## src/rtl/mem_arb_pkg.sv

```systemverilog
// Shared types and constants for the three-requester RAM port arbiter.
// Requester IDs index the one-hot grant/ack vectors used across the slice.
package mem_arb_pkg;

    localparam int ADDR_W_DEF = 29;
    localparam int DATA_W_DEF = 32;

    localparam int N_REQ  = 3;
    localparam int REQ_C1 = 0;
    localparam int REQ_C2 = 1;
    localparam int REQ_RD = 2;

    typedef enum logic {
        IDLE,
        ISSUE
    } state_e;

    // Camera round-robin: returns 1 when camera 2 should win.
    // A lone camera always wins; with both, the pointer decides.
    function automatic logic pick_c2(
        input logic c1,
        input logic c2,
        input logic rr_c2
    );
        return c2 & (~c1 | rr_c2);
    endfunction

endpackage

```

## src/rtl/mem_port_arb_if.sv

```systemverilog
// Requester, RAM-port and status bundle of the memory port arbiter.
// master: arbiter side; slave: requesters + RAM port + observers.
interface mem_port_arb_if #(
    parameter int ADDR_W = mem_arb_pkg::ADDR_W_DEF,
    parameter int DATA_W = mem_arb_pkg::DATA_W_DEF
);

    logic              ram_rdy;

    logic              c1_req;
    logic [ADDR_W-1:0] c1_addr;
    logic [DATA_W-1:0] c1_wdata;
    logic              c1_ack;

    logic              c2_req;
    logic [ADDR_W-1:0] c2_addr;
    logic [DATA_W-1:0] c2_wdata;
    logic              c2_ack;

    logic              rd_req;
    logic [ADDR_W-1:0] rd_addr;
    logic              rd_ack;
    logic [DATA_W-1:0] rd_data;
    logic              rd_valid;

    logic              avl_ready;
    logic              avl_write_req;
    logic              avl_read_req;
    logic [ADDR_W-1:0] avl_addr;
    logic [DATA_W-1:0] avl_wdata;
    logic [DATA_W-1:0] avl_rd_data;
    logic              avl_rd_data_valid;

    logic [3:0]        rd_outstanding;
    logic              busy;
    logic              err_spurious;

    modport master (
        input  ram_rdy,
        input  c1_req, c1_addr, c1_wdata,
        output c1_ack,
        input  c2_req, c2_addr, c2_wdata,
        output c2_ack,
        input  rd_req, rd_addr,
        output rd_ack, rd_data, rd_valid,
        input  avl_ready, avl_rd_data, avl_rd_data_valid,
        output avl_write_req, avl_read_req, avl_addr, avl_wdata,
        output rd_outstanding, busy, err_spurious
    );

    modport slave (
        output ram_rdy,
        output c1_req, c1_addr, c1_wdata,
        input  c1_ack,
        output c2_req, c2_addr, c2_wdata,
        input  c2_ack,
        output rd_req, rd_addr,
        input  rd_ack, rd_data, rd_valid,
        output avl_ready, avl_rd_data, avl_rd_data_valid,
        input  avl_write_req, avl_read_req, avl_addr, avl_wdata,
        input  rd_outstanding, busy, err_spurious
    );

endinterface

```

## src/rtl/mem_arb_sel.sv

```systemverilog
// Combinational winner select: starving cameras, then reader, then cameras.
// Ports: *_elig_i eligibility, rr_c2_i pointer, starve_i flags, gnt_o one-hot.
module mem_arb_sel
    import mem_arb_pkg::*;
(
    input  logic             c1_elig_i,
    input  logic             c2_elig_i,
    input  logic             rd_elig_i,
    input  logic             rr_c2_i,
    input  logic [1:0]       starve_i,
    output logic [N_REQ-1:0] gnt_o
);

    logic s1;
    logic s2;

    assign s1 = c1_elig_i & starve_i[0];
    assign s2 = c2_elig_i & starve_i[1];

    always_comb begin
        gnt_o = '0;
        if (s1 | s2) begin
            if (pick_c2(s1, s2, rr_c2_i)) gnt_o[REQ_C2] = 1'b1;
            else                          gnt_o[REQ_C1] = 1'b1;
        end else if (rd_elig_i) begin
            gnt_o[REQ_RD] = 1'b1;
        end else if (c1_elig_i | c2_elig_i) begin
            if (pick_c2(c1_elig_i, c2_elig_i, rr_c2_i)) gnt_o[REQ_C2] = 1'b1;
            else                                        gnt_o[REQ_C1] = 1'b1;
        end
    end

endmodule

```

## src/rtl/mem_port_arb.sv

```systemverilog
// Shares one Avalon RAM port among camera 1/2 writers and the HDMI reader.
// Ports: clk, reset (sync, active-high), bus (mem_port_arb_if.master).
// Optional: MEM_ARB_STARVE_GUARD_EN lets long-waiting cameras beat the reader.
module mem_port_arb
    import mem_arb_pkg::*;
#(
    parameter int ADDR_W       = ADDR_W_DEF,
    parameter int DATA_W       = DATA_W_DEF,
    parameter int MAX_RD_OUT   = 4,
    parameter int STARVE_LIMIT = 64
) (
    input  logic           clk,
    input  logic           reset,
    mem_port_arb_if.master bus
);

    if (MAX_RD_OUT < 1 || MAX_RD_OUT > 15 ||
        STARVE_LIMIT < 1 || STARVE_LIMIT > 255) begin : g_bad_param
        $error("mem_port_arb: parameter out of range");
    end

    state_e             state_q, state_d;
    logic               wr_q, wr_d;
    logic               rd_q, rd_d;
    logic [ADDR_W-1:0]  addr_q, addr_d;
    logic [DATA_W-1:0]  wdata_q, wdata_d;
    logic [N_REQ-1:0]   own_q, own_d;
    logic [N_REQ-1:0]   ack_q, ack_d;
    logic               rr_q, rr_d;
    logic [3:0]         cnt_q, cnt_d;
    logic               err_q, err_d;
    logic [DATA_W-1:0]  rdat_q;
    logic               rval_q;

    logic               rd_elig;
    logic [1:0]         starve;
    logic [N_REQ-1:0]   gnt;
    logic               rd_acc;

    assign rd_elig = bus.rd_req & (cnt_q < 4'(MAX_RD_OUT));

`ifdef MEM_ARB_STARVE_GUARD_EN
    logic [7:0] w1_q, w1_d;
    logic [7:0] w2_q, w2_d;

    // Counts cycles a camera has been waiting; any ack or idle req clears.
    always_comb begin
        w1_d = w1_q;
        w2_d = w2_q;
        if (!bus.c1_req || ack_q[REQ_C1]) w1_d = '0;
        else if (w1_q != 8'hFF)            w1_d = w1_q + 8'd1;
        if (!bus.c2_req || ack_q[REQ_C2]) w2_d = '0;
        else if (w2_q != 8'hFF)            w2_d = w2_q + 8'd1;
    end

    always_ff @(posedge clk) begin
        if (reset) begin
            w1_q <= '0;
            w2_q <= '0;
        end else begin
            w1_q <= w1_d;
            w2_q <= w2_d;
        end
    end

    assign starve = {32'(w2_q) >= STARVE_LIMIT, 32'(w1_q) >= STARVE_LIMIT};
`else
    assign starve = 2'b00;
`endif

    mem_arb_sel u_sel (
        .c1_elig_i (bus.c1_req),
        .c2_elig_i (bus.c2_req),
        .rd_elig_i (rd_elig),
        .rr_c2_i   (rr_q),
        .starve_i  (starve),
        .gnt_o     (gnt)
    );

    always_comb begin
        state_d = state_q;
        wr_d    = wr_q;
        rd_d    = rd_q;
        addr_d  = addr_q;
        wdata_d = wdata_q;
        own_d   = own_q;
        rr_d    = rr_q;
        ack_d   = '0;
        unique case (state_q)
            IDLE: begin
                if (bus.ram_rdy && (|gnt)) begin
                    state_d = ISSUE;
                    own_d   = gnt;
                    wr_d    = ~gnt[REQ_RD];
                    rd_d    = gnt[REQ_RD];
                    unique case (1'b1)
                        gnt[REQ_RD]: begin
                            addr_d  = bus.rd_addr;
                            wdata_d = '0;
                        end
                        gnt[REQ_C2]: begin
                            addr_d  = bus.c2_addr;
                            wdata_d = bus.c2_wdata;
                            rr_d    = 1'b0;
                        end
                        default: begin
                            addr_d  = bus.c1_addr;
                            wdata_d = bus.c1_wdata;
                            rr_d    = 1'b1;
                        end
                    endcase
                end
            end
            ISSUE: begin
                // ram_rdy is ignored here: an issued command always completes.
                if (bus.avl_ready) begin
                    state_d = IDLE;
                    wr_d    = 1'b0;
                    rd_d    = 1'b0;
                    ack_d   = own_q;
                end
            end
            default: state_d = IDLE;
        endcase
    end

    assign rd_acc = (state_q == ISSUE) & rd_q & bus.avl_ready;

    // Simultaneous accept and return cancel; a return at zero is spurious.
    always_comb begin
        cnt_d = cnt_q;
        err_d = err_q;
        unique case ({rd_acc, bus.avl_rd_data_valid})
            2'b10: cnt_d = cnt_q + 4'd1;
            2'b01: begin
                if (cnt_q == 4'd0) err_d = 1'b1;
                else               cnt_d = cnt_q - 4'd1;
            end
            default: ;
        endcase
    end

    always_ff @(posedge clk) begin
        if (reset) begin
            state_q <= IDLE;
            wr_q    <= 1'b0;
            rd_q    <= 1'b0;
            addr_q  <= '0;
            wdata_q <= '0;
            own_q   <= '0;
            ack_q   <= '0;
            rr_q    <= 1'b0;
            cnt_q   <= '0;
            err_q   <= 1'b0;
            rdat_q  <= '0;
            rval_q  <= 1'b0;
        end else begin
            state_q <= state_d;
            wr_q    <= wr_d;
            rd_q    <= rd_d;
            addr_q  <= addr_d;
            wdata_q <= wdata_d;
            own_q   <= own_d;
            ack_q   <= ack_d;
            rr_q    <= rr_d;
            cnt_q   <= cnt_d;
            err_q   <= err_d;
            rdat_q  <= bus.avl_rd_data;
            rval_q  <= bus.avl_rd_data_valid;
        end
    end

    assign bus.c1_ack         = ack_q[REQ_C1];
    assign bus.c2_ack         = ack_q[REQ_C2];
    assign bus.rd_ack         = ack_q[REQ_RD];
    assign bus.avl_write_req  = wr_q;
    assign bus.avl_read_req   = rd_q;
    assign bus.avl_addr       = addr_q;
    assign bus.avl_wdata      = wdata_q;
    assign bus.rd_data        = rdat_q;
    assign bus.rd_valid       = rval_q;
    assign bus.rd_outstanding = cnt_q;
    assign bus.busy           = (state_q == ISSUE);
    assign bus.err_spurious   = err_q;

endmodule

```

## src/flat_wrapper.sv

```systemverilog
// flat-port wrapper written by rule: the top's interface ports become plain ports
module mem_port_arb_flat import mem_arb_pkg::*;
#(
    parameter int ADDR_W       = ADDR_W_DEF,
    parameter int DATA_W       = DATA_W_DEF,
    parameter int MAX_RD_OUT   = 4,
    parameter int STARVE_LIMIT = 64
)
  (clk, reset, bus_ram_rdy, bus_c1_req, bus_c1_addr, bus_c1_wdata, bus_c1_ack, bus_c2_req, bus_c2_addr, bus_c2_wdata, bus_c2_ack, bus_rd_req, bus_rd_addr, bus_rd_ack, bus_rd_data, bus_rd_valid, bus_avl_ready, bus_avl_rd_data, bus_avl_rd_data_valid, bus_avl_write_req, bus_avl_read_req, bus_avl_addr, bus_avl_wdata, bus_rd_outstanding, bus_busy, bus_err_spurious);
  mem_port_arb_if #(.ADDR_W(ADDR_W), .DATA_W(DATA_W)) bus_i ();
  input  logic clk;
  input  logic reset;
  input wire logic [$bits(bus_i.ram_rdy)-1:0] bus_ram_rdy;
  input wire logic [$bits(bus_i.c1_req)-1:0] bus_c1_req;
  input wire logic [$bits(bus_i.c1_addr)-1:0] bus_c1_addr;
  input wire logic [$bits(bus_i.c1_wdata)-1:0] bus_c1_wdata;
  output wire logic [$bits(bus_i.c1_ack)-1:0] bus_c1_ack;
  input wire logic [$bits(bus_i.c2_req)-1:0] bus_c2_req;
  input wire logic [$bits(bus_i.c2_addr)-1:0] bus_c2_addr;
  input wire logic [$bits(bus_i.c2_wdata)-1:0] bus_c2_wdata;
  output wire logic [$bits(bus_i.c2_ack)-1:0] bus_c2_ack;
  input wire logic [$bits(bus_i.rd_req)-1:0] bus_rd_req;
  input wire logic [$bits(bus_i.rd_addr)-1:0] bus_rd_addr;
  output wire logic [$bits(bus_i.rd_ack)-1:0] bus_rd_ack;
  output wire logic [$bits(bus_i.rd_data)-1:0] bus_rd_data;
  output wire logic [$bits(bus_i.rd_valid)-1:0] bus_rd_valid;
  input wire logic [$bits(bus_i.avl_ready)-1:0] bus_avl_ready;
  input wire logic [$bits(bus_i.avl_rd_data)-1:0] bus_avl_rd_data;
  input wire logic [$bits(bus_i.avl_rd_data_valid)-1:0] bus_avl_rd_data_valid;
  output wire logic [$bits(bus_i.avl_write_req)-1:0] bus_avl_write_req;
  output wire logic [$bits(bus_i.avl_read_req)-1:0] bus_avl_read_req;
  output wire logic [$bits(bus_i.avl_addr)-1:0] bus_avl_addr;
  output wire logic [$bits(bus_i.avl_wdata)-1:0] bus_avl_wdata;
  output wire logic [$bits(bus_i.rd_outstanding)-1:0] bus_rd_outstanding;
  output wire logic [$bits(bus_i.busy)-1:0] bus_busy;
  output wire logic [$bits(bus_i.err_spurious)-1:0] bus_err_spurious;
  assign bus_i.ram_rdy = bus_ram_rdy;
  assign bus_i.c1_req = bus_c1_req;
  assign bus_i.c1_addr = bus_c1_addr;
  assign bus_i.c1_wdata = bus_c1_wdata;
  assign bus_c1_ack = bus_i.c1_ack;
  assign bus_i.c2_req = bus_c2_req;
  assign bus_i.c2_addr = bus_c2_addr;
  assign bus_i.c2_wdata = bus_c2_wdata;
  assign bus_c2_ack = bus_i.c2_ack;
  assign bus_i.rd_req = bus_rd_req;
  assign bus_i.rd_addr = bus_rd_addr;
  assign bus_rd_ack = bus_i.rd_ack;
  assign bus_rd_data = bus_i.rd_data;
  assign bus_rd_valid = bus_i.rd_valid;
  assign bus_i.avl_ready = bus_avl_ready;
  assign bus_i.avl_rd_data = bus_avl_rd_data;
  assign bus_i.avl_rd_data_valid = bus_avl_rd_data_valid;
  assign bus_avl_write_req = bus_i.avl_write_req;
  assign bus_avl_read_req = bus_i.avl_read_req;
  assign bus_avl_addr = bus_i.avl_addr;
  assign bus_avl_wdata = bus_i.avl_wdata;
  assign bus_rd_outstanding = bus_i.rd_outstanding;
  assign bus_busy = bus_i.busy;
  assign bus_err_spurious = bus_i.err_spurious;
  mem_port_arb #(.ADDR_W(ADDR_W), .DATA_W(DATA_W), .MAX_RD_OUT(MAX_RD_OUT), .STARVE_LIMIT(STARVE_LIMIT)) u_core (.clk(clk), .reset(reset), .bus(bus_i));
endmodule
```

## config.mk

```make
export PLATFORM = ihp-sg13g2
export DESIGN_NAME = mem_port_arb_flat
export DESIGN_NICKNAME = d
export VERILOG_FILES = /design/src/rtl/mem_arb_pkg.sv /design/src/rtl/mem_port_arb_if.sv /design/src/rtl/mem_arb_sel.sv /design/src/rtl/mem_port_arb.sv /design/src/flat_wrapper.sv
export SDC_FILE = /design/constraint.sdc
export NUM_CORES = 1
export LEC_CHECK = 0
export CELL_PAD_IN_SITES_DETAIL_PLACEMENT = 0
export CELL_PAD_IN_SITES_GLOBAL_PLACEMENT = 2
export CORE_ASPECT_RATIO = 0.7
export CORE_MARGIN = 24
export CORE_UTILIZATION = 42
export CTS_CLUSTER_SIZE = 5
export DETAILED_ROUTE_END_ITERATION = 10
export DONT_BUFFER_PORTS = 1
export HOLD_SLACK_MARGIN = 0.08
export PLACE_DENSITY = 0.89
export SYNTH_ARGS = -nofsm -noshare
export SYNTH_HDL_FRONTEND = slang
export SYNTH_SLANG_ARGS = --single-unit
```

## constraint.sdc

```tcl
create_clock -name clk -period 2.49 [get_ports clk]
set_clock_uncertainty 0.1 [all_clocks]
set_input_delay 0.3735 -clock clk [delete_from_list [all_inputs] [get_ports clk]]
set_output_delay 0.3735 -clock clk [all_outputs]
set_load 0.005 [all_outputs]
```

## ihp-sg13g2_excerpts/config.mk

```make
# From ihp-sg13g2/config.mk (excerpt)
# The design's config.mk overrides what is set with ?=.
export DONT_USE_CELLS += \
sg13g2_lgcp_1 \
sg13g2_sighold \
sg13g2_slgcp_1 \
sg13g2_dfrbp_2
export IO_PLACER_V ?= Metal2
export IO_PLACER_H ?= Metal3
export CORE_MARGIN ?= 17.5
export PLACE_DENSITY ?= 0.65
export MIN_ROUTING_LAYER    ?= Metal2
export MAX_ROUTING_LAYER    ?= Metal5
```

## ihp-sg13g2_excerpts/tech.lef

```lef
# From ihp-sg13g2/lef/sg13g2_tech.lef (excerpt)
LAYER Metal2
  TYPE ROUTING ;
  DIRECTION VERTICAL ;
  PITCH 0.48 ;
  WIDTH 0.20 ;
END Metal2
LAYER Metal3
  TYPE ROUTING ;
  DIRECTION HORIZONTAL ;
  PITCH 0.42 ;
  WIDTH 0.20 ;
END Metal3
LAYER Metal4
  TYPE ROUTING ;
  DIRECTION VERTICAL ;
  PITCH 0.48 ;
  WIDTH 0.20 ;
END Metal4
LAYER Metal5
  TYPE ROUTING ;
  DIRECTION HORIZONTAL ;
  PITCH 0.42 ;
  WIDTH 0.20 ;
END Metal5
# From ihp-sg13g2/lef/sg13g2_stdcell.lef (excerpt)
SITE CoreSite
  CLASS CORE ;
  SIZE 0.48 BY 3.78 ;
END CoreSite
```

## ihp-sg13g2_excerpts/setRC.tcl

```tcl
# From ihp-sg13g2/setRC.tcl (excerpt)
# kohm/um and pF/um, for estimates until the routed wires are extracted.
set_layer_rc -layer Metal2 -resistance 2.53519E-03 -capacitance 1.69121E-04
set_layer_rc -layer Metal3 -resistance 1.54329E-03 -capacitance 1.82832E-04
set_layer_rc -layer Metal4 -resistance 6.31424E-04 -capacitance 1.66454E-04
set_layer_rc -layer Metal5 -resistance 6.84051E-04 -capacitance 8.57431E-05
set_wire_rc -signal -resistance 2.07259E-03 -capacitance 1.73072E-04
set_wire_rc -clock -resistance 2.48603E-03 -capacitance 1.44812E-04
```

## ihp-sg13g2_excerpts/cells.lib

```liberty
/* Excerpt of the cell library that the flow read, with its values unchanged. It holds, for a
   selection of cell families, the type with the most instances after synthesis of the first run. It
   also covers part of the worst setup path after synthesis of the first run. Some of that path's
   arcs have their delay table, with only the index points near the path's slews and loads. Of an
   arc's conditions, only those that set its delay on the path are kept. Further tables are
   examples, with their first few index points only. Other cells, attributes and tables are omitted.
   */
/* ihp-sg13g2/lib/sg13g2_stdcell_typ_1p20V_25C.lib */
library (sg13g2_stdcell_typ_1p20V_25C) {
  delay_model : table_lookup;
  capacitive_load_unit (1,pf);
  leakage_power_unit : "1pW";
  time_unit : "1ns";
  voltage_unit : "1V";
  input_threshold_pct_fall : 50;
  input_threshold_pct_rise : 50;
  nom_temperature : 25;
  nom_voltage : 1.2;
  output_threshold_pct_fall : 50;
  output_threshold_pct_rise : 50;
  slew_lower_threshold_pct_fall : 20;
  slew_lower_threshold_pct_rise : 20;
  slew_upper_threshold_pct_fall : 80;
  slew_upper_threshold_pct_rise : 80;
  operating_conditions (sg13g2_stdcell_typ_1p20V_25C) {
    process : 1;
    temperature : 25;
    voltage : 1.2;
  }
  power_lut_template (POWER_7x7ds1) {
    variable_1 : input_transition_time;
    variable_2 : total_output_net_capacitance;
  }
  lu_table_template (TIMING_DELAY_7x7ds1) {
    variable_1 : input_net_transition;
    variable_2 : total_output_net_capacitance;
  }
  power_lut_template (passive_POWER_7x1ds1) {
    variable_1 : input_transition_time;
  }
  cell (sg13g2_a21oi_1) {
    area : 9.072;
    cell_leakage_power : 114.477;
    pin (Y) {
      direction : "output";
      function : "!((A1*A2)+B1)";
      max_capacitance : 0.3;
    }
    pin (A1) {
      direction : "input";
      capacitance : 0.00301392;
    }
    pin (A2) {
      direction : "input";
      capacitance : 0.00304949;
    }
    pin (B1) {
      direction : "input";
      capacitance : 0.00287829;
    }
  }
  cell (sg13g2_a21oi_2) {
    area : 14.5152;
    pin (Y) {
      direction : "output";
      function : "!((A1*A2)+B1)";
      max_capacitance : 0.6;
      timing () {
        related_pin : "A2";
        timing_sense : negative_unate;
        timing_type : combinational;
        cell_rise (TIMING_DELAY_7x7ds1) {
          index_1 ("0.0186, 0.0966");
          index_2 ("0.001, 0.0468, 0.078");
          values ( \
            "0.0509954, 0.185723, 0.276053", \
            "0.0785486, 0.218856, 0.309313" \
          );
        }
      }
    }
    pin (A1) {
      direction : "input";
      capacitance : 0.00581304;
    }
    pin (A2) {
      direction : "input";
      capacitance : 0.00608028;
    }
    pin (B1) {
      direction : "input";
      capacitance : 0.00564011;
    }
  }
  cell (sg13g2_buf_16) {
    area : 45.36;
    pin (X) {
      direction : "output";
      function : "A";
      max_capacitance : 4.8;
      timing () {
        related_pin : "A";
        timing_sense : positive_unate;
        timing_type : combinational;
        cell_rise (TIMING_DELAY_7x7ds1) {
          index_1 ("0.0186, 0.0966");
          index_2 ("0.001, 0.3744, 0.624");
          values ( \
            "0.0559696, 0.129942, 0.174003", \
            "0.09361, 0.168776, 0.212744" \
          );
        }
      }
    }
    pin (A) {
      direction : "input";
      capacitance : 0.0170499;
    }
  }
  cell (sg13g2_buf_8) {
    area : 23.5872;
    pin (X) {
      direction : "output";
      function : "A";
      max_capacitance : 2.4;
      timing () {
        related_pin : "A";
        timing_sense : positive_unate;
        timing_type : combinational;
        cell_rise (TIMING_DELAY_7x7ds1) {
          index_1 ("0.0186, 0.0966, 0.174, 0.3294");
          index_2 ("0.001, 0.1872");
          values ( \
            "0.0558704, 0.128711", \
            "0.0936785, 0.167695", \
            "0.118276, 0.194256", \
            "0.153844, 0.234287" \
          );
        }
      }
    }
    pin (A) {
      direction : "input";
      capacitance : 0.00856578;
    }
  }
  cell (sg13g2_dfrbpq_1) {
    area : 48.9888;
    cell_leakage_power : 510.516;
    pin (Q) {
      direction : "output";
      function : "IQ";
      max_capacitance : 0.3;
    }
    pin (CLK) {
      direction : "input";
      capacitance : 0.00276968;
      internal_power () {
        rise_power (passive_POWER_7x1ds1) {
          index_1 ("0.0186, 0.0966");
          values ( \
            "0.0110468, 0.0106605" \
          );
        }
      }
    }
    pin (D) {
      direction : "input";
      capacitance : 0.00141962;
    }
    pin (RESET_B) {
      direction : "input";
      capacitance : 0.00508666;
    }
    ff (IQ,IQN) {
      clear : "RESET_B'";
      clocked_on : "CLK";
      next_state : "D";
    }
  }
  cell (sg13g2_inv_1) {
    area : 5.4432;
    pin (Y) {
      direction : "output";
      function : "!(A)";
      max_capacitance : 0.3;
      timing () {
        related_pin : "A";
        timing_sense : negative_unate;
        timing_type : combinational;
        cell_fall (TIMING_DELAY_7x7ds1) {
          index_1 ("0.0186, 0.0966");
          index_2 ("0.001, 0.0234");
          values ( \
            "0.0198838, 0.0721482", \
            "0.0396842, 0.11785" \
          );
        }
      }
    }
    pin (A) {
      direction : "input";
      capacitance : 0.00286745;
    }
  }
  cell (sg13g2_nor2b_1) {
    area : 9.072;
    cell_leakage_power : 130.258;
    pin (Y) {
      direction : "output";
      function : "!(A+!B_N)";
      max_capacitance : 0.3;
    }
    pin (A) {
      direction : "input";
      capacitance : 0.00292348;
    }
    pin (B_N) {
      direction : "input";
      capacitance : 0.00226593;
    }
  }
  cell (sg13g2_o21ai_1) {
    area : 9.072;
    cell_leakage_power : 126.64;
    pin (Y) {
      direction : "output";
      function : "!((A1+A2)*B1)";
      max_capacitance : 0.3;
      timing () {
        related_pin : "B1";
        timing_sense : negative_unate;
        timing_type : combinational;
        when : "(!A1 * A2)";
        cell_fall (TIMING_DELAY_7x7ds1) {
          index_1 ("0.0186, 0.0966");
          index_2 ("0.001, 0.0234, 0.039");
          values ( \
            "0.0305325, 0.125421, 0.189685", \
            "0.0513187, 0.164905, 0.230136" \
          );
        }
      }
      internal_power () {
        related_pin : "B1";
        rise_power (POWER_7x7ds1) {
          index_1 ("0.0186, 0.0966, 0.174");
          index_2 ("0.001, 0.0234, 0.039");
          values ( \
            "0.00172614, 0.00224959, 0.00224182", \
            "0.00156982, 0.00200902, 0.00204874", \
            "0.00172095, 0.00186158, 0.00200056" \
          );
        }
      }
    }
    pin (A1) {
      direction : "input";
      capacitance : 0.00337155;
    }
    pin (A2) {
      direction : "input";
      capacitance : 0.0033406;
    }
    pin (B1) {
      direction : "input";
      capacitance : 0.00320963;
    }
  }
}
```

* Use of the excerpt's cells after synthesis of the first run
Cells by type:
- o21ai_1 | number 118, total area 1070.5 µm²
- dfrbpq_1 | number 109, total area 5339.8 µm²
- a21oi_1 | number 64, total area 580.6 µm²
- nor2b_1 | number 53, total area 480.8 µm²
- inv_1 | number 47, total area 255.8 µm²
- a21oi_2 | number 29, total area 420.9 µm²
- buf_8 | number 8, total area 188.7 µm²
- buf_16 | number 4, total area 181.4 µm²
- other types (24) | number 262, total area 2906.6 µm²
- all cells | number 694, total area 11425.2 µm²

* Cell delays on the worst setup path before layout of the first run
OpenSTA, ideal clock, no wires.
Start of the path: path kind input to register, input arrival 0.3735 ns
Arcs:
- buf_8 | timing arc A -> X, edges rise -> rise, input transition 0.0000 ns, output load 0.0270 pF, cell delay 0.0570 ns, arrival at the output 0.4305 ns
- inv_1 | timing arc A -> Y, edges rise -> fall, input transition 0.0261 ns, output load 0.0030 pF, cell delay 0.0266 ns, arrival at the output 0.4570 ns
- a221oi_1 | timing arc A2 -> Y, edges fall -> rise, input transition 0.0174 ns, output load 0.0087 pF, cell delay 0.1869 ns, arrival at the output 0.6439 ns
- buf_8 | timing arc A -> X, edges rise -> rise, input transition 0.1772 ns, output load 0.0857 pF, cell delay 0.1536 ns, arrival at the output 0.7975 ns
- buf_16 | timing arc A -> X, edges rise -> rise, input transition 0.0606 ns, output load 0.0330 pF, cell delay 0.0826 ns, arrival at the output 0.8801 ns
- o21ai_1 | timing arc B1 -> Y, edges rise -> fall, input transition 0.0241 ns, output load 0.0060 pF, cell delay 0.0534 ns, arrival at the output 0.9335 ns
- a21oi_2 | timing arc A2 -> Y, edges fall -> rise, input transition 0.0563 ns, output load 0.0014 pF, cell delay 0.0655 ns, arrival at the output 0.9991 ns
End of the path: arrival time 0.9991 ns, required time 2.2622 ns, slack 1.2631 ns

==> impl_metrics.json, run 1 <==
{
  "start_kind": "flip-flop",
  "drt_iter0_markers": 323,
  "io-pin-count": 296,
  "die-area_um2": 45590,
  "place_hpwl_mm": 24.81,
  "cts_buffer_depth": 2,
  "post-route-min-period_ns": 1.914,
  "die_h_um": 186.0,
  "stdcell_area_um2": 13050,
  "crit_path_end_kind": "flip-flop",
  "synthMuxAreaShare_pct": 0.1588,
  "clock_latency_ns": 0.30,
  "via_count": 5385,
  "synthTopCellsByCount": "o21ai_1 (118), dfrbpq_1 (109), a21oi_1 (64)",
  "start_util_pct": 43.88,
  "crit_cells": 6,
  "grt.total_usage_pct": 8.993,
  "globalRoutemetal3Util_pct": 14.51,
  "path_delay_family": "compound AO/OA/AOI/OAI gates",
  "multi_input_comb_area_um2": 4850,
  "cts_root_buffer": "buf_8",
  "yosysSeqAreaShare_pct": 46.74,
  "layout.nets": 1035,
  "drv_slew": 0,
  "cts.clk_slew.worst_paths_ns": 0.03,
  "drv_fanout": 1,
  "drive_above_1_share_pct": 6.627,
  "grt_pass1_vias": 5529,
  "yosysTopAreaCell": "dfrbpq_1",
  "grtUsagemetal4_pct": 0,
  "finalSetupTns_ns": 0,
  "synth_top_cells_by_area": "dfrbpq_1 (47%), o21ai_1 (9.4%), a21oi_1 (5.1%)",
  "coreArea_um2": 26040,
  "cellLeakagePower_nw": 886.0,
  "r2r_start": "u_core.bus.rd_outstanding[3]$_SDFFE_PP0P_",
  "finalHoldViolCount": 0,
  "path_buf_inv": 2,
  "drt_pass1_iterations": 4,
  "ys_ff_latch": 109,
  "cts_setup_buffers": 0,
  "cp_slowest_cell": "a221oi_1",
  "grt_start_max_net_pins": 109,
  "critPathMaxFanout": 8,
  "synth_most_common_cell": "o21ai_1",
  "ys_warn_count": 1,
  "via_per_inst": 6.373,
  "cts_sinks": 109,
  "drcViolationCount": 0,
  "regArea_um2": 5340,
  "syn_inst": 694,
  "fill_cells": 1481,
  "drv_cap": 0,
  "rows": 35,
  "ir_drop_mv": 5.072,
  "grt_busiest_layer": "Metal2",
  "setup_viol": 0,
  "r2r_cells": 6,
  "endpoint": "u_core.bus.avl_wdata[27]$_SDFFE_PP0P_",
  "area_delta_synth_final_pct": 14.26,
  "rsz0062_at_grt": "false",
  "crit_start": "u_core.bus.rd_outstanding[3]$_SDFFE_PP0P_",
  "post-route-period-util_pct": 76.87,
  "postRouteAntennaNets": 0,
  "yosys.cell_types.count": 32,
  "port_buffers": 0,
  "antenna_found_initial": 0,
  "taps": 0,
  "die_width_um": 245.1,
  "synth_compound_area_share_pct": 22.52,
  "cts_inserted_buffers": 17,
  "synthXorXnorAreaFrac_pct": 0.1270,
  "cts_tree": "built",
  "synth.avg_cell_area_um2": 16.46,
  "max_freq_mhz": 522.4,
  "synth_top_area_share_pct": 46.74,
  "wl_per_cell_um": 37.79,
  "crit_arrival_ns": 1.99,
  "grt_first_pass_wirelength_mm": 45.58,
  "n_antenna_cell": 0,
  "synthFlopType": "dfrbpq_1",
  "crit_chain": "nor2_2 > a221oi_1 > buf_1 > buf_1 > o21ai_1 > a21oi_2",
  "synth-simple-area-share_pct": 19.64,
  "dpl-instance-area_um2": 11700,
  "max_slew_margin_pct": 74.45,
  "synth_comb_area_leader": "compound AO/OA/AOI/OAI gates",
  "gp_congestion": 0.6020,
  "power_density_nw_per_um2": 331.8,
  "rr_endpoint": "u_core.bus.avl_wdata[27]$_SDFFE_PP0P_",
  "grt.metal2_usage_pct": 22.41,
  "overflow": 0,
  "path_common_cell": "buf_1",
  "path_class": "flip-flop to flip-flop",
  "hold_class": "input port to flip-flop",
  "violations": "max-fanout violations",
  "htreeDepth": 4,
  "syn_area_um2": 11430,
  "r2r_slack_ns": 0.58,
  "tightestPinTransition_ns": 0.6406,
  "critical_path_required_ns": 2.56,
  "max_stage_delay_ns": 0.54,
  "status": "finished with violations",
  "routed_wl_mm": 31.93
}
-- how the worst min path moves through the flow --
stage / startpoint / end / slack (ns) / cells past startpoint
after global routing: bus_avl_ready / u_core.bus.busy$_SDFF_PP0_ / 0.12 / 3
after detailed placement: u_core.own_q[2]$_SDFFE_PP0P_ / u_core.ack_q[2]$_SDFF_PP0_ / 0.16 / 1
final: reset / u_core.bus.busy$_SDFF_PP0_ / 0.06 / 1
after floorplan: u_core.own_q[2]$_SDFFE_PP0P_ / u_core.ack_q[2]$_SDFF_PP0_ / 0.15 / 1
after CTS: reset / u_core.bus.rd_data[17]$_SDFF_PP0_ / 0.08 / 1
after global placement: u_core.own_q[2]$_SDFFE_PP0P_ / u_core.ack_q[2]$_SDFF_PP0_ / 0.16 / 1
-- repair_timing --
action	4_1_cts	5_1_grt
hold buffers	36	0
hold endpoints to repair	32	0
gates resized for setup	0	0
-- flip-flops by register name (all words and copies together), names as in the netlist --
register / count
u_core.bus.avl_addr: 29
u_core.bus.rd_outstanding: 4
u_core.bus.avl_wdata: 32
u_core.bus.rd_data: 32
u_core.ack_q: 3
u_core.own_q: 3
u_core.bus.avl_write_req: 1
u_core.bus.rd_valid: 1
u_core.rr_q: 1
u_core.bus.avl_read_req: 1
u_core.bus.busy: 1
u_core.bus.err_spurious: 1
-- layer usage --
metal / routed length (um) / part of all wire (%)
Metal4: 435 / 1.4
Metal5: 0 / 0
Metal3: 14380 / 45
Metal2: 17120 / 54
-- layout make-up --
| type | count | share of cell area [%] |
|---|---|---|
| flip-flops and latches | 109 | 40.90 |
| clock buffers | 17 | 5.740 |
| multi-input cells | 461 | 37.15 |
| repair buffers | 99 | 8.061 |
| inverters | 47 | 1.960 |
| tie cells | 109 | 6.060 |
| clock inverters | 3 | 0.1251 |
-- metrics by stage --
stage                     hold slack, ns  setup WS, ns  util (%)  cells  total power (W)
after global placement            0.1625        0.6860     44.94    789         0.002814
after global routing              0.1152        0.3965     50.14    845         0.004480
final                            0.06112        0.5759     50.14    845         0.004332
after detailed placement          0.1606        0.5584     44.94    789         0.002823
after CTS                        0.08001        0.5213     50.14    845         0.004361
after floorplan                   0.1545         1.263         -    802         0.002799
-- logic make-up after synthesis --
logic type,Yosys count
AOI/OAI and AO/OA,246
xor gates and xnor gates,1
buffers and inverters,123
DFF,109
muxes,1
other,1
and+or+nand+nor,213
-- cell usage in the layout, fill, tap and decap left out, types with 32 or more instances in the layout --
| cell type | count |
|---|---|
| o21ai_1 | 118 |
| dfrbpq_1 | 109 |
| tiehi | 109 |
| a21oi_1 | 64 |
| buf_1 | 59 |
| nor2b_1 | 53 |
| inv_1 | 50 |
| and3_1 | 42 |
| dlygate4sd3_1 | 36 |
| and2_1 | 34 |
| a221oi_1 | 32 |
-- power by group --
| group | total, W | internal (W) | switching (W) |
|---|---|---|---|
| registers | 0.00252 | 0.00247 | 0.0000505 |
| logic | 0.000316 | 0.000142 | 0.000174 |
| clock network | 0.00149 | 0.000965 | 0.000527 |
| total | 0.00433 | 0.00358 | 0.000751 |
-- worst reg2reg max path, delay by kind of cell, from the launching register on --
family / cells / stage delay (ns)
AO/OA/AOI/OAI: 3 / 0.77
buffers and inverters: 2 / 0.50
flip-flops: 1 / 0.27
AND/OR/NAND/NOR: 1 / 0.15
Note: power is estimated with default switching activity, not from simulation.
==> run 2, diff against run 1 <==
- CORE_UTILIZATION: 42 -> 39
- PLACE_DENSITY: 0.89 -> 0.83
- clock period: 2.49 -> 1.9 ns (I/O delays scaled with it)
==> impl_metrics.json, run 2 (same netlist as run 1, synthesis figures left out) <==
{
  "n_antenna_cell": 0,
  "grt_start_max_net_pins": 109,
  "most-common-layout-cells": "o21ai_1 (118), dfrbpq_1 (109), tiehi (109)",
  "post-route-period-util_pct": 94.55,
  "multi_input_comb_area_um2": 4854,
  "utilization_pct": 48.67,
  "finalSetupTns_ns": 0,
  "coreArea_um2": 28600,
  "final_common_cell": "o21ai_1",
  "cts_inserted_buffers": 17,
  "rsz0062_at_grt": "false",
  "path_class": "flip-flop to flip-flop",
  "cts_tree": "built",
  "wl_per_cell_um": 37.17,
  "taps": 0,
  "overflow": 0,
  "grt_pass1_vias": 5736,
  "hold_class": "input port to flip-flop",
  "area_delta_synth_final_pct": 21.82,
  "drive_above_1_share_pct": 6.608,
  "cts_buffer_depth": 2,
  "crit_path_end_kind": "flip-flop",
  "stdcell_area_um2": 13920,
  "grt_first_pass_wirelength_mm": 47.55,
  "ir_drop_mv": 5.237,
  "fill_cells": 1650,
  "critical_path_required_ns": 1.97,
  "cts_sinks": 109,
  "intPower_w": 0.004743,
  "setup_viol": 0,
  "max_slew_margin_pct": 89.67,
  "rows": 37,
  "switchingPower_w": 0.001008,
  "violations": "max-fanout violations",
  "htreeDepth": 4,
  "max_freq_mhz": 556.6,
  "grt.total_usage_pct": 8.913,
  "die_h_um": 191.2,
  "placed_cells": 794,
  "cellLeakagePower_nw": 1005,
  "via_count": 5635,
  "io-pin-count": 296,
  "seq_power_share_pct": 57.4,
  "drv_fanout": 1,
  "start_kind": "flip-flop",
  "crit_arrival_ns": 1.87,
  "dpl-instance-area_um2": 11760,
  "hold_ws_ns": 0.05974,
  "drcViolationCount": 0,
  "status": "finished with violations",
  "regArea_um2": 5340,
  "drv_slew": 0,
  "critPathMaxFanout": 8,
  "gp_congestion": 0.6121,
  "postRouteAntennaNets": 0,
  "layout.nets": 1098,
  "port_buffers": 0,
  "start_util_pct": 39.95,
  "place_hpwl_mm": 24.64,
  "die_width_um": 252.6,
  "finalHoldViolCount": 0,
  "power_density_nw_per_um2": 413.2,
  "layout.cells.non_filler": 908,
  "routed_wl_mm": 33.75,
  "clkPwrFrac_pct": 33.9,
  "cts_root_buffer": "buf_8",
  "post-route-min-period_ns": 1.797,
  "p_comb_share_pct": 8.7,
  "r2r_cells": 6,
  "via_per_inst": 6.206,
  "tightestPinTransition_ns": 0.2590,
  "r2r_slack_ns": 0.10,
  "antenna_found_initial": 0,
  "p_sw_share_pct": 17.52,
  "drt_iter0_markers": 320,
  "clock_latency_ns": 0.30,
  "drv_cap": 0,
  "die-area_um2": 48290,
  "whs_path_depth": 2,
  "cts.clk_slew.worst_paths_ns": 0.03,
  "drt_pass1_iterations": 4
}
==> run 2: cell count changes in the layout (fill, tap and decap cells not counted) <==
| cell | before | now |
|---|---|---|
| dlygate4sd3_1 | 36 | 76 |
| buf_1 | 59 | 79 |
| buf_8 | 1 | 3 |
| buf_4 | 0 | 1 |
| nand2_1 | 9 | 8 |
| nand2_2 | 1 | 2 |
==> run 2: stage by stage <==
stage,power (W),setup slack (ns)
finish,0.005752,0.1035
global route,0.005942,0.007254
CTS,0.005775,0.03829
detailed placement,0.003700,0.3794
global placement,0.003689,0.4011
floorplan,0.003669,0.7616
==> run 2: layer usage <==
layer | vias to the layer above | GRT usage [%] | wire length [um]
Metal3 | 121 | 14.19 | 15200
Metal1 | 2844 | - | -
Metal5 | - | 0 | 0
Metal2 | 2670 | 22.43 | 17980
Metal4 | 0 | 0 | 573
==> run 2: power by group through the flow <==
stage | Clock (W) | Sequential [W] | Combinational (W)
5_1_grt | 0.00208 | 0.00331 | 0.000550
2_1_floorplan | 0 | 0.00330 | 0.000371
3_5_place_dp | 0 | 0.00334 | 0.000363
3_3_place_gp | 0 | 0.00334 | 0.000354
6_report | 0.00195 | 0.00330 | 0.000499
4_1_cts | 0.00199 | 0.00331 | 0.000480
==> run 2: repair_timing <==
action	in CTS	in global routing
gates resized for setup	0	1
setup buffers	0	7
endpoints found under the hold margin	90	1
hold buffers	75	1
endpoints found under the setup margin	0	1
==> run 2: area by class of cell <==
cell class	count	share of cell area, %
repair buffers	162	13.74
flip-flops and latches	109	38.37
inverters	47	1.838
tie cells	109	5.684
clock buffers	17	5.384
multi-input cells	461	34.87
clock inverters	3	0.1173
==> run 2: worst paths after layout <==
| path | from | end |
|---|---|---|
| min reg2reg | u_core.own_q[1]$_SDFFE_PP0P_ | u_core.ack_q[1]$_SDFF_PP0_ |
| min | bus_c2_req | u_core.own_q[1]$_SDFFE_PP0P_ |
| max | u_core.bus.rd_outstanding[2]$_SDFFE_PP0P_ | u_core.bus.avl_addr[0]$_SDFFE_PP0P_ |
| max reg2reg | u_core.bus.rd_outstanding[2]$_SDFFE_PP0P_ | u_core.bus.avl_addr[0]$_SDFFE_PP0P_ |
==> run 2: worst max-delay path: stages (launching register included) <==
cell	delay (ns)
dfrbpq_1	0.25
nor2_2	0.17
a21o_1	0.25
buf_1	0.21
nand4_1	0.16
o21ai_1	0.12
dlygate4sd3_1	0.40
==> run 3, diff against run 2 <==
- CORE_UTILIZATION: 39 -> 33
- PLACE_DENSITY: 0.83 -> 0.72
- clock period: 1.9 -> 1.75 ns (I/O delays scaled with it)
==> impl_metrics.json, run 3 (same netlist as run 1, synthesis figures left out) <==
{
  "status": "finished with violations",
  "violations": "max-fanout violations",
  "whs_path_depth": 3,
  "hold_class": "input port to flip-flop",
  "grt.total_usage_pct": 8.131,
  "die_width_um": 270.4,
  "drt_pass1_iterations": 4,
  "overflow": 0,
  "htreeDepth": 4,
  "post-route-min-period_ns": 1.625,
  "switchingPower_w": 0.001111,
  "drcViolationCount": 0,
  "grt_first_pass_wirelength_mm": 49.85,
  "most-common-layout-cells": "o21ai_1 (118), dfrbpq_1 (109), tiehi (109)",
  "r2r_slack_ns": 0.13,
  "cts_tree": "built",
  "intPower_w": 0.005183,
  "drv_cap": 0,
  "r2r_cells": 6,
  "grt_pass1_vias": 6048,
  "globalRoutemetal3Util_pct": 13.50,
  "postRouteAntennaNets": 0,
  "placed_cells": 796,
  "grtUsagemetal4_pct": 0,
  "finalHoldViolCount": 0,
  "wl_per_cell_um": 37.62,
  "p_comb_share_pct": 9.2,
  "die_h_um": 203.7,
  "regArea_um2": 5340,
  "hp-start": "bus_avl_ready",
  "drv_fanout": 1,
  "rr_endpoint": "u_core.bus.avl_addr[19]$_SDFFE_PP0P_",
  "cts_buffer_depth": 2,
  "path_buf_inv": 2,
  "multi_input_comb_area_um2": 4859,
  "hold_ws_ns": 0.09649,
  "area_delta_synth_final_pct": 25.47,
  "port_buffers": 0,
  "n_antenna_cell": 0,
  "critPathMaxFanout": 7,
  "path_delay_family": "buffers and inverters",
  "utilization_pct": 42.66,
  "finalSetupTns_ns": 0,
  "p_sw_share_pct": 17.65,
  "start_util_pct": 34.00,
  "drv_slew": 0,
  "via_per_inst": 6.125,
  "cp_slowest_cell": "dlygate4sd3_1",
  "routed_wl_mm": 34.99,
  "cellLeakagePower_nw": 1290,
  "taps": 0,
  "crit_chain": "nor2_2 > a21o_1 > buf_1 > nand4_1 > o21ai_1 > dlygate4sd3_1",
  "rsz0062_at_grt": "false",
  "start_kind": "flip-flop",
  "power_density_nw_per_um2": 439.1,
  "setup_viol": 0,
  "antenna_found_initial": 0,
  "drive_above_1_share_pct": 7.204,
  "crit_path_end_kind": "flip-flop",
  "grt_start_max_net_pins": 109,
  "max_slew_margin_pct": 89.06,
  "grt_busiest_layer": "Metal2",
  "rows": 40,
  "path_class": "flip-flop to flip-flop",
  "grt.metal2_usage_pct": 19.61,
  "final_common_cell": "o21ai_1",
  "cts_sinks": 109,
  "tightestPinTransition_ns": 0.2742,
  "critical_path_required_ns": 1.84,
  "fill_cells": 2052,
  "io-pin-count": 296,
  "clock_latency_ns": 0.30,
  "layout.cells.non_filler": 930,
  "post-route-period-util_pct": 92.83,
  "place_hpwl_mm": 25.95,
  "r2r_start": "u_core.bus.rd_outstanding[3]$_SDFFE_PP0P_",
  "cts_root_buffer": "buf_8",
  "via_count": 5696,
  "seq_power_share_pct": 57.0,
  "crit_arrival_ns": 1.71,
  "die-area_um2": 55070,
  "drt_iter0_markers": 276,
  "gp_congestion": 0.6082,
  "cts_inserted_buffers": 17,
  "coreArea_um2": 33600,
  "max_stage_delay_ns": 0.38,
  "clkPwrFrac_pct": 33.8,
  "max_freq_mhz": 615.6,
  "hold_end": "u_core.ack_q[0]$_SDFF_PP0_",
  "layout.nets": 1120,
  "cts.clk_slew.worst_paths_ns": 0.03,
  "ir_drop_mv": 4.174
}
[run 3: what timing repair did]
| action | in CTS | in global routing |
|---|---|---|
| hold buffers | 102 | 1 |
| setup buffers | 0 | 0 |
| resized for setup | 0 | 6 |
| hold endpoints to repair | 102 | 1 |
| endpoints found under the setup margin | 0 | 6 |
[run 3: how the worst max path moves through the flow]
stage                                                         start                                    end  slack [ns]  depth (start not counted)
after floorplan                                          bus_c2_req  u_core.bus.avl_wdata[10]$_SDFFE_PP0P_        0.63                          7
after global placement                                  bus_ram_rdy   u_core.bus.avl_addr[25]$_SDFFE_PP0P_        0.32                          6
after detailed placement                                 bus_c1_req    u_core.bus.avl_addr[3]$_SDFFE_PP0P_        0.34                          5
after CTS                                  u_core.rr_q$_SDFFE_PP0P_  u_core.bus.avl_wdata[13]$_SDFFE_PP0P_        0.04                          8
after global routing      u_core.bus.rd_outstanding[3]$_SDFFE_PP0P_   u_core.bus.avl_wdata[9]$_SDFFE_PP0P_       0.004                          7
final                     u_core.bus.rd_outstanding[3]$_SDFFE_PP0P_   u_core.bus.avl_addr[19]$_SDFFE_PP0P_        0.13                          6
[run 3: worst register-to-register path: cells and delay by family (launching register included)]
family	cells	stage delay, ns
buffers and inverters	2	0.58
AND/OR/NAND/NOR	2	0.30
flip-flops	1	0.18
AO/OA/AOI/OAI	2	0.34
[run 3: layout make-up]
type,instances,area share (%)
clock inverters,3,0.1139
multi-input cells,461,33.89
inverters,47,1.785
clock buffers,17,5.227
flip-flops and latches,109,37.25
repair buffers,184,16.21
tie cells,109,5.518
[run 3: layer usage]
| metal | vias to the layer above | routed length, um |
|---|---|---|
| Metal1 | 2890 | - |
| Metal3 | 71 | 16020 |
| Metal5 | - | 13 |
| Metal2 | 2731 | 18690 |
| Metal4 | 4 | 261 |
[run 3: power by group through the flow]
stage               Combinational (W)  Sequential [W]  Clock [W]
floorplan                    0.000403         0.00358          0
global placement             0.000394         0.00362          0
detailed placement           0.000403         0.00362          0
CTS                          0.000562         0.00359    0.00218
global route                 0.000641         0.00360    0.00227
finish                       0.000579         0.00359    0.00213
[run 3: metrics by stage]
| step | power [W] | cell area, um^2 | worst slack, ns |
|---|---|---|---|
| after floorplan | 0.003983 | 12210 | 0.6341 |
| after global placement | 0.004017 | 11790 | 0.3224 |
| after detailed placement | 0.004027 | 11790 | 0.3372 |
| after CTS | 0.006339 | 14220 | 0.04303 |
| after global routing | 0.006507 | 14340 | 0.004422 |
| final | 0.006295 | 14340 | 0.1255 |
